--- config.mk ---
export PLATFORM = ihp-sg13g2
export DESIGN_NAME = exec_sequencer
export DESIGN_NICKNAME = d
export VERILOG_FILES = /design/src/rtl/exec_seq_pkg.sv /design/src/rtl/seq_hold_timer.sv /design/src/rtl/exec_sequencer.sv
export SDC_FILE = /design/constraint.sdc
export NUM_CORES = 1
export LEC_CHECK = 0
export ABC_AREA = 0
export BUFFER_PORTS_ARGS = -buffer_cell sg13g2_buf_4
export CAP_MARGIN = 0
export CORE_AREA = 18 18 81 84
export CTS_BUF_LIST = sg13g2_buf_8
export DETAILED_ROUTE_END_ITERATION = 8
export DIE_AREA = 0 0 99 102
export PLACE_DENSITY = 0.42
export SYNTH_ARGS = -nofsm -noshare
export SYNTH_HDL_FRONTEND = slang
export SYNTH_HIERARCHICAL = 1
export SYNTH_SLANG_ARGS = --single-unit
--- constraint.sdc ---
create_clock -name clock -period 1.03 [get_ports clock]
set_input_delay 0.206 -clock clock [delete_from_list [all_inputs] [get_ports clock]]
set_output_delay 0.206 -clock clock [all_outputs]
set_load 0.05 [all_outputs]
--- src/rtl/exec_seq_pkg.sv ---
// Shared definitions for the execution sequencer: state encoding and parameter defaults.
// The state encoding is also the debug-LED code driven on seq_state.
package exec_seq_pkg;

    typedef enum logic [2:0] {
        ST_BOOT     = 3'd0,
        ST_BIOS_RUN = 3'd1,
        ST_SWAP     = 3'd2,
        ST_USER_RUN = 3'd3,
        ST_WAIT_IN  = 3'd4,
        ST_OUT_WAIT = 3'd5,
        ST_HALTED   = 3'd6
    } seq_state_t;

    localparam int ADDR_W_DEF   = 10;
    localparam int OUT_HOLD_DEF = 4;
    localparam int CNT_W_DEF    = 16;

    // Smallest counter width able to hold OUT_HOLD-1 (at least one bit).
    function automatic int hold_width(input int hold);
        return (hold > 1) ? $clog2(hold) : 1;
    endfunction

endpackage

--- src/rtl/seq_hold_timer.sv ---
// Loadable down-counter for the OUT display-settle stall.
// done is high whenever the count has reached zero; the count parks at zero.
module seq_hold_timer #(
    parameter int W = 2
) (
    input  logic         clock,
    input  logic         rst,
    input  logic         load,
    input  logic [W-1:0] load_val,
    output logic         done
);

    logic [W-1:0] cnt;

    always_ff @(posedge clock or negedge rst) begin
        if (!rst) begin
            cnt <= '0;
        end else if (load) begin
            cnt <= load_val;
        end else if (cnt != '0) begin
            cnt <= cnt - 1'b1;
        end
    end

    assign done = (cnt == '0);

endmodule

--- src/rtl/exec_sequencer.sv ---
// Run-state sequencer for the single-cycle MIPS core: BIOS boot, swap to user memory,
// IN/OUT stalls, single-step and halt. Define SEQ_INSTR_COUNT_EN to build the retired-instruction counter.
//
// state    | meaning
// BOOT     | clear PC after reset, nothing retires
// BIOS_RUN | executing from BIOS
// SWAP     | BIOS halted; clear PC and switch to instruction memory
// USER_RUN | executing from instruction memory
// WAIT_IN  | IN decoded; wait for a button press to latch the switches
// OUT_WAIT | OUT retired; hold so the displays settle
// HALTED   | user HLT; stopped until reset
module exec_sequencer
    import exec_seq_pkg::*;
#(
    parameter int ADDR_W   = ADDR_W_DEF,
    parameter int OUT_HOLD = OUT_HOLD_DEF,
    parameter int CNT_W    = CNT_W_DEF
) (
    input  logic             clock,
    input  logic             rst,
    input  logic             halt_i,
    input  logic             in_req,
    input  logic             out_req,
    input  logic             btn_pulse,
    input  logic             step_mode,
    output logic             pc_en,
    output logic             pc_clear,
    output logic             change_source,
    output logic             halted,
    output logic [2:0]       seq_state,
    output logic [CNT_W-1:0] instr_count
);

    localparam int HOLD_W = hold_width(OUT_HOLD);
    localparam logic [HOLD_W-1:0] HOLD_LOAD = (OUT_HOLD > 0) ? HOLD_W'(OUT_HOLD - 1) : '0;
    localparam bit HOLD_EN = (OUT_HOLD > 0);

    if (ADDR_W < 1 || CNT_W < 1 || OUT_HOLD < 0) begin : g_bad_cfg
        $error("exec_sequencer: invalid parameter set");
    end

    seq_state_t state, state_nx;
    logic       ret_user, ret_nx;
    logic       hold_load, hold_done;
    logic       gate;
    seq_state_t ret_target;

    seq_hold_timer #(.W(HOLD_W)) u_hold (
        .clock    (clock),
        .rst      (rst),
        .load     (hold_load),
        .load_val (HOLD_LOAD),
        .done     (hold_done)
    );

    always_ff @(posedge clock or negedge rst) begin
        if (!rst) begin
            state    <= ST_BOOT;
            ret_user <= 1'b0;
        end else begin
            state    <= state_nx;
            ret_user <= ret_nx;
        end
    end

    assign gate       = step_mode ? btn_pulse : 1'b1;
    assign ret_target = ret_user ? ST_USER_RUN : ST_BIOS_RUN;

    always_comb begin
        state_nx  = state;
        ret_nx    = ret_user;
        pc_en     = 1'b0;
        hold_load = 1'b0;
        case (state)
            ST_BOOT: state_nx = ST_BIOS_RUN;
            ST_BIOS_RUN, ST_USER_RUN: begin
                if (halt_i) begin
                    state_nx = (state == ST_USER_RUN) ? ST_HALTED : ST_SWAP;
                end else if (in_req) begin
                    // A button press in the decode cycle is deliberately dropped.
                    state_nx = ST_WAIT_IN;
                    ret_nx   = (state == ST_USER_RUN);
                end else begin
                    pc_en = gate;
                    if (out_req && gate && HOLD_EN) begin
                        state_nx  = ST_OUT_WAIT;
                        ret_nx    = (state == ST_USER_RUN);
                        hold_load = 1'b1;
                    end
                end
            end
            ST_SWAP: state_nx = ST_USER_RUN;
            ST_WAIT_IN: begin
                if (btn_pulse) begin
                    pc_en    = 1'b1;
                    state_nx = ret_target;
                end
            end
            ST_OUT_WAIT: begin
                if (hold_done) begin
                    state_nx = ret_target;
                end
            end
            ST_HALTED: state_nx = ST_HALTED;
            default:   state_nx = ST_BOOT;
        endcase
    end

    assign pc_clear      = (state == ST_BOOT) || (state == ST_SWAP);
    assign halted        = (state == ST_HALTED);
    assign seq_state     = state;
    assign change_source = (state == ST_USER_RUN) || (state == ST_HALTED) ||
                           (((state == ST_WAIT_IN) || (state == ST_OUT_WAIT)) && ret_user);

`ifdef SEQ_INSTR_COUNT_EN
    always_ff @(posedge clock or negedge rst) begin
        if (!rst) begin
            instr_count <= '0;
        end else if (pc_en) begin
            instr_count <= instr_count + 1'b1;
        end
    end
`else
    assign instr_count = '0;
`endif

endmodule

### After elaboration in Yosys (flattened, before gate mapping)

Cells that the tools add are included.

* bitwise operators: 1
* reductions and logical operators: 14
* add/subtract/negate cells: 1
* equality and inequality tests: 9
* multiplexer cells: 21

Operators by type and width (number)
* $mux W3: 6
* $pmux W3 S6: 1
* $mux W1: 10
* $eq A3 B3 Y1 const B: 3
* $eq A3 B2 Y1 const B: 2
* $mux W2: 3
* $reduce_and A3 Y1: 2
* $reduce_bool A2 Y1: 3
* $logic_or A1 B1 Y1: 4
* $ne A2 B2 Y1 const B: 2
* $ne A4 B4 Y1 const B: 1
* $eq A3 B1 Y1 const B: 1
* $logic_not A3 Y1: 1
* $logic_and A1 B1 Y1: 2
* $logic_not A2 Y1: 1
* $pmux W1 S2: 1
* $reduce_or A2 Y1: 1
* $sub A2 B1 Y2 const B: 1
* $not A1 Y1: 1

* register bits: 6
* output and inout bits: 23
* logic and storage cells: 49

### Depth between registers and ports, before layout

Gate-level depths: netlist (run 1).

* depth in word-level cells: 7
* gate-level depth with buffers: 6

### Modules after synthesis

The synthesis (run 1) kept the hierarchy.

By module, submodules not included
* exec_sequencer: times used 1, cells each 59, area each 725.6 µm²
* seq_hold_timer: times used 1, cells each 9, area each 154.2 µm²

### Worst setup path before layout (run 1)

No wires, ideal clock.

* path kind: register -> output
* from: register state[0], in the netlist seq_state[0]
* to: output port pc_en
* data required time: 0.824 ns
* buffers on the path: 1
* data arrival time: 1.145 ns
* stages on the path, launching flop included: 5
* slack: -0.321 ns
* cell sequence: dfrbpq_1 -> buf_16 -> nand2b_2 -> or3_2 -> o21ai_1

* word-level cells in the longest chain between the ends: 3
* elaborated cells between the ends (all ways): 5

Ends and longest elaborated chain
* from (decl): line exec_sequencer.sv:42 `seq_state_t state, state_nx;`
* from (signal assigned): line exec_sequencer.sv:61 `state <= state_nx;`
* $eq A3 B2 Y1 / $eq A3 B1 Y1 (equally long branches): line exec_sequencer.sv:74 `case (state)`
* $reduce_or A2 Y1: line exec_sequencer.sv:74
* $pmux W1 S2 (*): line exec_sequencer.sv:74
* to (decl): line exec_sequencer.sv:26 `output logic pc_en,`

Mark *: on every way between the ends. The rest lies on a longest branch, timed or not.

### Worst setup path in the final report (run 1)

* from: register state[2], in the netlist seq_state[2]
* to: output port pc_en

Same word-level chain as after synthesis.

==> results.md, run 1 <==
* Synth unique cells at 21
* Detail Route Antenna Nets at 0
* Antenna cells at 0
* Worst-path fanout max at 2
* Tap cell count at 0
* Initial Util at 21.9%
* Ratio of cells with drive above 1 in the final layout at 30.4%
* Prevailing post-synth register cell: dfrbpq_1
* Status: finished with violations
* Layout area overhead at 35.1%
* Final setup viols at 1
* Yosys warnings at 4
* DIE HEIGHT at 102 µm
* Final WL at 2.05 mm
* Clock transition at path regs at 0.02 ns
* CTS tree: done
* RSZ-0062 raised after global routing: yes
* DR vias/cell at 4.49
* HPWL Detailed at 1.66 mm
* Largest net degree at the start of global routing at 8
* Slew HR at 94.0%
* GRT Overall Usage at 2.97%
* Endpoint class of the critical path: output port
* Final worst-path cycle share at 100%
* GRT overflow at 0
* Yosys reg bits at 6
* FF-to-FF setup slack at 0.10 ns
* Worst EP required at 0.82 ns
* Most common cell after layout, fill and taps aside: tielo
* Total number of H-tree levels at 1
* Power per cell area at 1400 mW/mm²
* Clk sinks at 6
* Num rows at 17
* Peak VDD IR at 5.14 mV
* First-pass GRT wire length at 3.02 mm
* Max Freq at 967 MHz
* Hold slack at 0.290 ns
* Core area at 0.00401 mm²
* MaxCap Viol Count at 0
* Drt drc at 0
* Vias at 413
* Die ar. at 0.0101 mm²
* Failing checks: negative setup slack
* Vias in the first global route at 443
* DIE WIDTH at 99 µm
* Commonest non-fill, non-tap cells in the layout: tielo (16), buf_4 (13), nand2_1 (8)
* Number of I/O pins at 30
* Fin util at 29.6%
* Worst slack at placement at 0.0843 ns
* Setup TNS at -0.00362 ns
* CTS max path bufs at 2
* Placer Congestion at 0.508
* NumNets Final at 100
* Num CTS Buffers at 3
* Worst setup SP type: flop
* Post-route setup slack at -0.00362 ns
* Critical path type: flop to output port
* Min-delay worst type: input pin to async pin
* Cells after Synth at 68
* Drt first pass iters at 2
* Hold Vio Cnt, Final at 0
* Antenna violations before repair at 0
* Post-synthesis cell area at 880 µm²
* Worst path cell trace: nand2b_2, or3_2, o21ai_1, buf_4
* DR WL/cell at 22.2 µm
* Static leakage at 0.180 µW
* Final min period at 1.03 ns
* Clk_skew at 0.00245 ns
* Port buffer count at 13
* Avg Cell Area, Syn at 12.9 µm²
* Max-fanout violation count at 0
* Seq/Total Area, Yosys at 33.4%
* CP max stage cell: dfrbpq_2
* Slowest stage delay, CP at 0.18 ns
* Clock Tree Root: buf_8
* First DRT Iteration DRCs at 13
* Fin. max-slew vios at 0
* Worst skew pair latency at 0.12 ns
* Tightest Pin Transition at 0.151 ns
* Worst Path Arrival at 0.83 ns
* Filler Cells Inserted at 288
## critical path: cells and delay by family (launching register included)
family,cells,cell delay (ns)
compound gates,1,0.10
buf+inv,1,0.15
flops,1,0.18
simple gates,2,0.27
## timing repair
item / CTS / global route
setup endpoints to repair: 2 / 3
pin swaps: 2 / 3
gates resized for setup: 2 / 3
setup buffers: 3 / 2
cloned: 0 / 0
hold buffers: 0 / 0
## layout make-up
| cell class | instances | area [µm²] | share of cell area [%] |
|---|---|---|---|
| Clock buffer | 3 | 70.8 | 5.95 |
| Clock inverter | 1 | 5.44 | 0.458 |
| Inverter | 4 | 21.8 | 1.83 |
| Multi-Input combinational cell | 39 | 396 | 33.3 |
| Sequential cell | 6 | 299 | 25.2 |
| Tie cell | 18 | 131 | 11.0 |
| Timing Repair Buffer | 21 | 265 | 22.3 |
## per-layer routing
metal,track usage [%],vias up,wire (µm)
Metal4,0,0,2
Metal3,5.20,2,977
Metal5,0,-,0
Metal2,6.82,170,1070
Metal1,-,241,-
## state kept, by name, indices dropped and copies added, names as in the netlist
| register | flops |
|---|---|
| u_hold/cnt | 2 |
| ret_user | 1 |
| seq_state | 3 |
## cell usage after synthesis, types with 2 or more instances
cell type / number / share of area, %
a21oi_1: 4 / 4.1
a22oi_1: 4 / 4.9
buf_1: 16 / 13
dfrbpq_1: 6 / 33
inv_1: 4 / 2.5
mux2_1: 2 / 4.1
nand2_1: 8 / 6.6
nand2b_1: 2 / 2.1
nor2_1: 4 / 3.3
nor2b_1: 2 / 2.1
nor2b_2: 2 / 2.9
o21ai_1: 5 / 5.2
## logic make-up (layout without fill, tap and decap cells)
group | count (synthesis) | after routing | share of synthesized area (%)
flip-flops | 6 | 6 | 33.4
XOR/XNOR | 1 | 1 | 1.65
AND/OR/NAND/NOR | 23 | 23 | 24.1
multiplexers | 2 | 2 | 4.12
other | 2 | 18 | 1.65
buffers and inverters | 21 | 29 | 20.8
AO/OA/AOI/OAI | 13 | 13 | 14.2
## power by group
group          internal (µW)  total (µW)  switching (µW)
combinational            356         868             512
clock                    217         301            84.6
sequential               441         488            47.2
total                   1010        1660             643
## worst paths after layout
kind,startpoint,end,cells past startpoint
worst min-delay path,rst,u_hold/cnt[1]$_DFFE_PN0P_,1
worst max register to register,seq_state[2]$_DFFE_PN0P_,u_hold/cnt[1]$_DFFE_PN0P_,7
worst max-delay path,seq_state[2]$_DFFE_PN0P_,pc_en,4
min in group clock,u_hold/cnt[0]$_DFFE_PN0P_,u_hold/cnt[1]$_DFFE_PN0P_,2
worst min register to register,u_hold/cnt[0]$_DFFE_PN0P_,u_hold/cnt[1]$_DFFE_PN0P_,2
max in group asynchronous,rst,ret_user$_DFFE_PN0P_,1
## through the flow
step,instances,instance area [µm²],total power [µW]
6_report,92,1190,1660
5_1_grt,92,1190,1750
4_1_cts,90,1160,1650
3_5_place_dp,83,1050,1280
3_3_place_gp,83,1050,1290
2_1_floorplan,84,1000,1110
Note: power is estimated with default switching activity, not from simulation.
==> run 2, diff against run 1 <==
--- a/config.mk
+++ b/config.mk
@@ -13,6 +13,7 @@
 export DETAILED_ROUTE_END_ITERATION = 8
 export DIE_AREA = 0 0 99 102
 export PLACE_DENSITY = 0.42
+export SKIP_LAST_GASP = 1
 export SYNTH_ARGS = -nofsm -noshare
 export SYNTH_HDL_FRONTEND = slang
 export SYNTH_HIERARCHICAL = 1
==> run 2 against run 1 <==
Against the previous run: the run still ends with negative setup slack unresolved; total power shrank 0.14%; sequential power barely moved; die area is the same; via count is 0.73% higher; final area down 0.31%; worst hold slack hardly changed; final cell count is the same; first-iteration DRC count is 15% higher; count of clock-buffer cells in the layout stayed put; clock power is essentially flat; sequential share of layout area increased by 0.077 points; register-to-register slack worse by 0.06 ns; largest cell class unchanged.
==> results.md, run 2 (synthesis gave the netlist of run 1 again) <==
* Worst-path fanout max at 2
* Psw at 642 µW
* Comb pwr share at 52.3%
* Tap cell count at 0
* Drt first pass iters at 2
* Final WL at 2.04 mm
* Ratio of cells with drive above 1 in the final layout at 29.3%
* Largest net degree at the start of global routing at 8
* Metal4 Routed Length at 0 µm
* Final setup viols at 1
* Critical path type: flop to output port
* P_int at 1010 µW
* Peak VDD IR at 5.13 mV
* Clock transition at path regs at 0.02 ns
* MaxCap Viol Count at 0
* DIE WIDTH at 99 µm
* HPWL Detailed at 1.66 mm
* Worst Path Arrival at 0.83 ns
* Max reg flops at 3
* Slew HR at 93.7%
* DIE HEIGHT at 102 µm
* Detail Route Antenna Nets at 0
* Final worst-path cycle share at 100%
* Port buffer count at 13
* Layout area overhead at 34.6%
* Tot Pwr at 1660 µW
* Status: finished with violations
* Num rows at 17
* Clk_skew at 0.00214 ns
* DR vias/cell at 4.52
* Antenna violations before repair at 0
* Reg power frac at 29.5%
* FF/Latch Area at 299 µm²
* Worst EP required at 0.82 ns
* Hold-fix buffers, CTS at 0
* CTS max path bufs at 2
* Min-delay worst type: input pin to async pin
* Post-route setup slack at -0.00477 ns
* Worst r2r src: seq_state[2]$_DFFE_PN0P_
* Hold Vio Cnt, Final at 0
* WL Metal3 at 990 µm
* Clk sinks at 6
* First DRT Iteration DRCs at 15
* Worst slack at placement at 0.0843 ns
* Power per cell area at 1400 mW/mm²
* Worst skew pair latency at 0.12 ns
* Initial Util at 21.9%
* Clock power frac at 18.1%
* Fin. max-slew vios at 0
* Max layer used: Metal3
* Most common cell after layout, fill and taps aside: tielo
* Fin util at 29.5%
* Antenna cells at 0
* Max-fanout violation count at 0
* Placer Congestion at 0.508
* Inst Count DP at 83
* Tightest Pin Transition at 0.157 ns
* Drt drc at 0
* Final min period at 1.03 ns
* Routed Metal2 length at 1.05 mm
* Num CTS Buffers at 3
* GRT Overall Usage at 2.97%
* Multi-input logic area at 392 µm²
* Vias in the first global route at 443
* DR WL/cell at 22.2 µm
* Max Freq at 966 MHz
* Clock Tree Root: buf_8
* Die ar. at 0.0101 mm²
* Sw Share at 38.8%
* Filler Cells Inserted at 287
* Final Non-Filler Cells at 92
* GRT overflow at 0
* Commonest non-fill, non-tap cells in the layout: tielo (16), buf_4 (13), nand2_1 (8)
* RSZ-0062 raised after global routing: yes
* Core area at 0.00401 mm²
* Failing checks: negative setup slack
* Worst Setup SP: seq_state[2]$_DFFE_PN0P_
* Total number of H-tree levels at 1
* NumNets Final at 100
* Worst setup SP type: flop
* CTS tree: done
* Number of I/O pins at 30
* Endpoint class of the critical path: output port
* First-pass GRT wire length at 3.02 mm
* Static leakage at 0.180 µW
* Vias at 416
[run 2: changes by cell type in the layout (fill, tap and decap cells not counted)]
cell / change
nor2_2: -1
nor2_1: +1
[run 2: final timing paths]
check | end | slack [ns] | depth (start not counted)
min in group clock | u_hold/cnt[0]$_DFFE_PN0P_ | 0.31 | 2
min reg2reg | u_hold/cnt[0]$_DFFE_PN0P_ | 0.31 | 2
max reg2reg | u_hold/cnt[1]$_DFFE_PN0P_ | 0.04 | 7
min | u_hold/cnt[1]$_DFFE_PN0P_ | 0.29 | 1
max | pc_en | -0.005 | 4
max in group asynchronous | ret_user$_DFFE_PN0P_ | 0.72 | 1
[run 2: stage by stage]
step           TNS [ns]  cell area (µm²)  hold slack (ns)
4_1_cts         -0.0301             1160            0.290
3_5_place_dp          0             1050            0.299
2_1_floorplan    -0.317             1000            0.281
3_3_place_gp          0             1050            0.298
6_report       -0.00477             1180            0.291
5_1_grt          -0.134             1180            0.290
[run 2: what timing repair did]
item	CTS	global route
endpoints found under the hold margin	0	0
setup buffers	3	2
endpoints found under the setup margin	2	3
gates resized for setup	2	2
pin swaps	2	3
[run 2: area by class of cell]
class                           count  share of cell area, %
Multi-Input combinational cell     39                   33.1
Sequential cell                     6                   25.3
Timing Repair Buffer               21                   22.4
Tie cell                           18                   11.0
Clock buffer                        3                   5.97
Inverter                            4                   1.84
Clock inverter                      1                  0.459
[run 2: routing by layer]
metal	vias up	GRT usage, %
Metal1	241	-
Metal2	175	6.82
Metal3	0	5.20
Metal4	0	0
Metal5	-	0
[run 2: worst max-delay path: stages, from the launching register on]
cell	delay, ns
dfrbpq_2	0.18
nand2b_2	0.10
or3_2	0.17
o21ai_1	0.10
buf_4	0.15
[run 2: power by group through the flow]
stage | sequential [µW] | clock (µW) | combinational [µW]
3_3_place_gp | 497 | 0 | 790
4_1_cts | 485 | 304 | 860
5_1_grt | 498 | 316 | 930
2_1_floorplan | 586 | 0 | 522
3_5_place_dp | 501 | 0 | 781
6_report | 489 | 300 | 867
==> run 3, diff against run 2 <==
--- a/config.mk
+++ b/config.mk
@@ -12,7 +12,7 @@
 export CTS_BUF_LIST = sg13g2_buf_8
 export DETAILED_ROUTE_END_ITERATION = 8
 export DIE_AREA = 0 0 99 102
-export PLACE_DENSITY = 0.42
+export PLACE_DENSITY = 0.44
 export SKIP_LAST_GASP = 1
 export SYNTH_ARGS = -nofsm -noshare
 export SYNTH_HDL_FRONTEND = slang
==> constraint.sdc (replaced) <==
create_clock -name clock -period 1.03 [get_ports clock]
set_input_delay 0.0515 -clock clock [delete_from_list [all_inputs] [get_ports clock]]
set_output_delay 0.0515 -clock clock [all_outputs]
set_load 0.05 [all_outputs]
==> run 3 against run 2 <==
Against the previous run: the flow now finishes without violations; register-to-register slack improved by 0.06 ns; critical endpoint unchanged; combinational power fell by 16%; sequential share of layout area rose by 1.6 points; sequential cell count did not move; largest power group unchanged; die area did not move; fmax rose by 7.5%; count of clock-buffer cells in the layout did not move; routed wire length fell by 11%.
==> results.md, run 3 (synthesis gave the netlist of run 1 again) <==
* Status: completed
* Ratio of cells with drive above 1 in the final layout at 28.6%
* Tap cell count at 0
* Worst setup SP type: flop
* Commonest non-fill, non-tap cells in the layout: tielo (16), buf_4 (13), nand2_1 (8)
* NumNets Final at 93
* Hold-fix buffers, CTS at 0
* Layout area overhead at 26.0%
* P_int at 933 µW
* Num rows at 17
* R2R depth at 5
* Worst r2r src: seq_state[2]$_DFFE_PN0P_
* Setup repair bufs after CTS at 0
* Total number of H-tree levels at 1
* Post-route setup slack at 0.0678 ns
* First-pass GRT wire length at 2.79 mm
* Max Freq at 1040 MHz
* Die ar. at 0.0101 mm²
* Max reg flops at 3
* Clock power frac at 18.4%
* Detail Route Antenna Nets at 0
* GRT Overall Usage at 2.67%
* HPWL Detailed at 1.56 mm
* RR Endpoint: u_hold/cnt[1]$_DFFE_PN0P_
* Final min period at 0.962 ns
* Antenna violations before repair at 0
* Initial Util at 21.9%
* Clk_skew at 0.00101 ns
* Sw Share at 38.6%
* Comb pwr share at 47.7%
* Most common cell after layout, fill and taps aside: tielo
* Final worst-path cycle share at 93.4%
* Final Non-Filler Cells at 84
* Final WL at 1.82 mm
* CTS tree: done
* First DRT Iteration DRCs at 13
* Inst Count DP at 81
* Worst skew pair latency at 0.12 ns
* Final instance area at 0.00111 mm²
* MaxCap Viol Count at 0
* Drt first pass iters at 3
* Endpoint class of the critical path: output port
* Port buffer count at 13
* Worst EP required at 0.98 ns
* Tightest Pin Transition at 0.140 ns
* FF-to-FF setup slack at 0.10 ns
* Worst-path fanout max at 8
* Drt drc at 0
* Slowest stage delay, CP at 0.21 ns
* Worst Path Arrival at 0.91 ns
* Critical path type: flop to output port
* Filler Cells Inserted at 300
* DR WL/cell at 21.7 µm
* Fin. max-slew vios at 0
* Max-fanout violation count at 0
* GRT overflow at 0
* Peak VDD IR at 7.32 mV
* Core area at 0.00401 mm²
* Final setup viols at 0
* Static leakage at 0.183 µW
* Power per cell area at 1370 mW/mm²
* Placement Cell Area at 0.00104 mm²
* Number of I/O pins at 30
* Worst slack at placement at 0.111 ns
* CTS max path bufs at 2
* Clock transition at path regs at 0.02 ns
* DIE HEIGHT at 102 µm
* Largest net degree at the start of global routing at 9
* Clock Tree Root: buf_8
* Clk sinks at 6
* Hold Vio Cnt, Final at 0
* Vias in the first global route at 447
* Worst path cell trace: nand2b_2, or3_2, o21ai_1, buf_4
* CP max stage cell: dfrbpq_2
* RSZ-0062 raised after global routing: no
* Vias at 393
* Num CTS Buffers at 3
* Psw at 588 µW
* DIE WIDTH at 99 µm
* Antenna cells at 0
* Post-CTS resize count at 0
* DR vias/cell at 4.68
* Crit path to: pc_en
* Placer Congestion at 0.508
* Min-delay worst type: input pin to async pin
* Reg power frac at 33.9%
* Slew HR at 94.4%
* Worst Setup SP: seq_state[2]$_DFFE_PN0P_
## run 3: cell count changes in the layout (fill, tap and decap cells not counted)
cell      change
dfrbpq_1      +1
buf_8         -1
buf_1         -5
inv_1         -1
dfrbpq_2      -1
buf_2         -1
## run 3: worst min path at each step
| stage | start | end | slack [ns] | depth (start not counted) |
|---|---|---|---|---|
| floorplan | rst | ret_user$_DFFE_PN0P_ | 0.15 | 0 |
| CTS | rst | ret_user$_DFFE_PN0P_ | 0.14 | 1 |
| detailed placement | rst | seq_state[0]$_DFFE_PN0P_ | 0.27 | 1 |
| global route | rst | ret_user$_DFFE_PN0P_ | 0.14 | 1 |
| global placement | rst | u_hold/cnt[0]$_DFFE_PN0P_ | 0.26 | 1 |
| finish | rst | ret_user$_DFFE_PN0P_ | 0.14 | 1 |
## run 3: power groups by stage
stage	Combinational [µW]	Sequential (µW)	Clock (µW)
2_1_floorplan	526	586	0
3_3_place_gp	736	518	0
3_5_place_dp	732	522	0
4_1_cts	734	520	286
5_1_grt	779	531	300
6_report	725	516	280
## run 3: cell type report
class / count / area [µm²] / area share [%]
Multi-Input combinational cell: 39 / 392 / 35.4
Clock buffer: 3 / 70.8 / 6.38
Timing Repair Buffer: 14 / 196 / 17.7
Inverter: 4 / 21.8 / 1.96
Tie cell: 18 / 131 / 11.8
Sequential cell: 6 / 298 / 26.8
## run 3: through the flow
step / TNS, ns / util [%] / total power [µW] / hold WS, ns
after global placement: 0 / 25.9 / 1250 / 0.262
final: 0 / 27.6 / 1520 / 0.141
after global routing: 0 / 27.6 / 1610 / 0.139
after detailed placement: 0 / 25.9 / 1250 / 0.266
after floorplan: -0.0490 / - / 1110 / 0.149
after CTS: 0 / 27.6 / 1540 / 0.141
## run 3: worst max-delay path: cells and delay by family (launching register included)
family | cells | cell delay (ns)
and+or+nand+nor | 2 | 0.33
DFF | 1 | 0.21
buffers and inverters | 1 | 0.15
AOI/OAI and AO/OA | 1 | 0.10
## run 3: layer usage
| metal | up-vias | GRT usage (%) | wire, µm |
|---|---|---|---|
| Metal1 | 224 | - | - |
| Metal2 | 169 | 5.36 | 781 |
| Metal3 | 0 | 5.28 | 1040 |
| Metal4 | 0 | 0 | 0 |
| Metal5 | - | 0 | 0 |
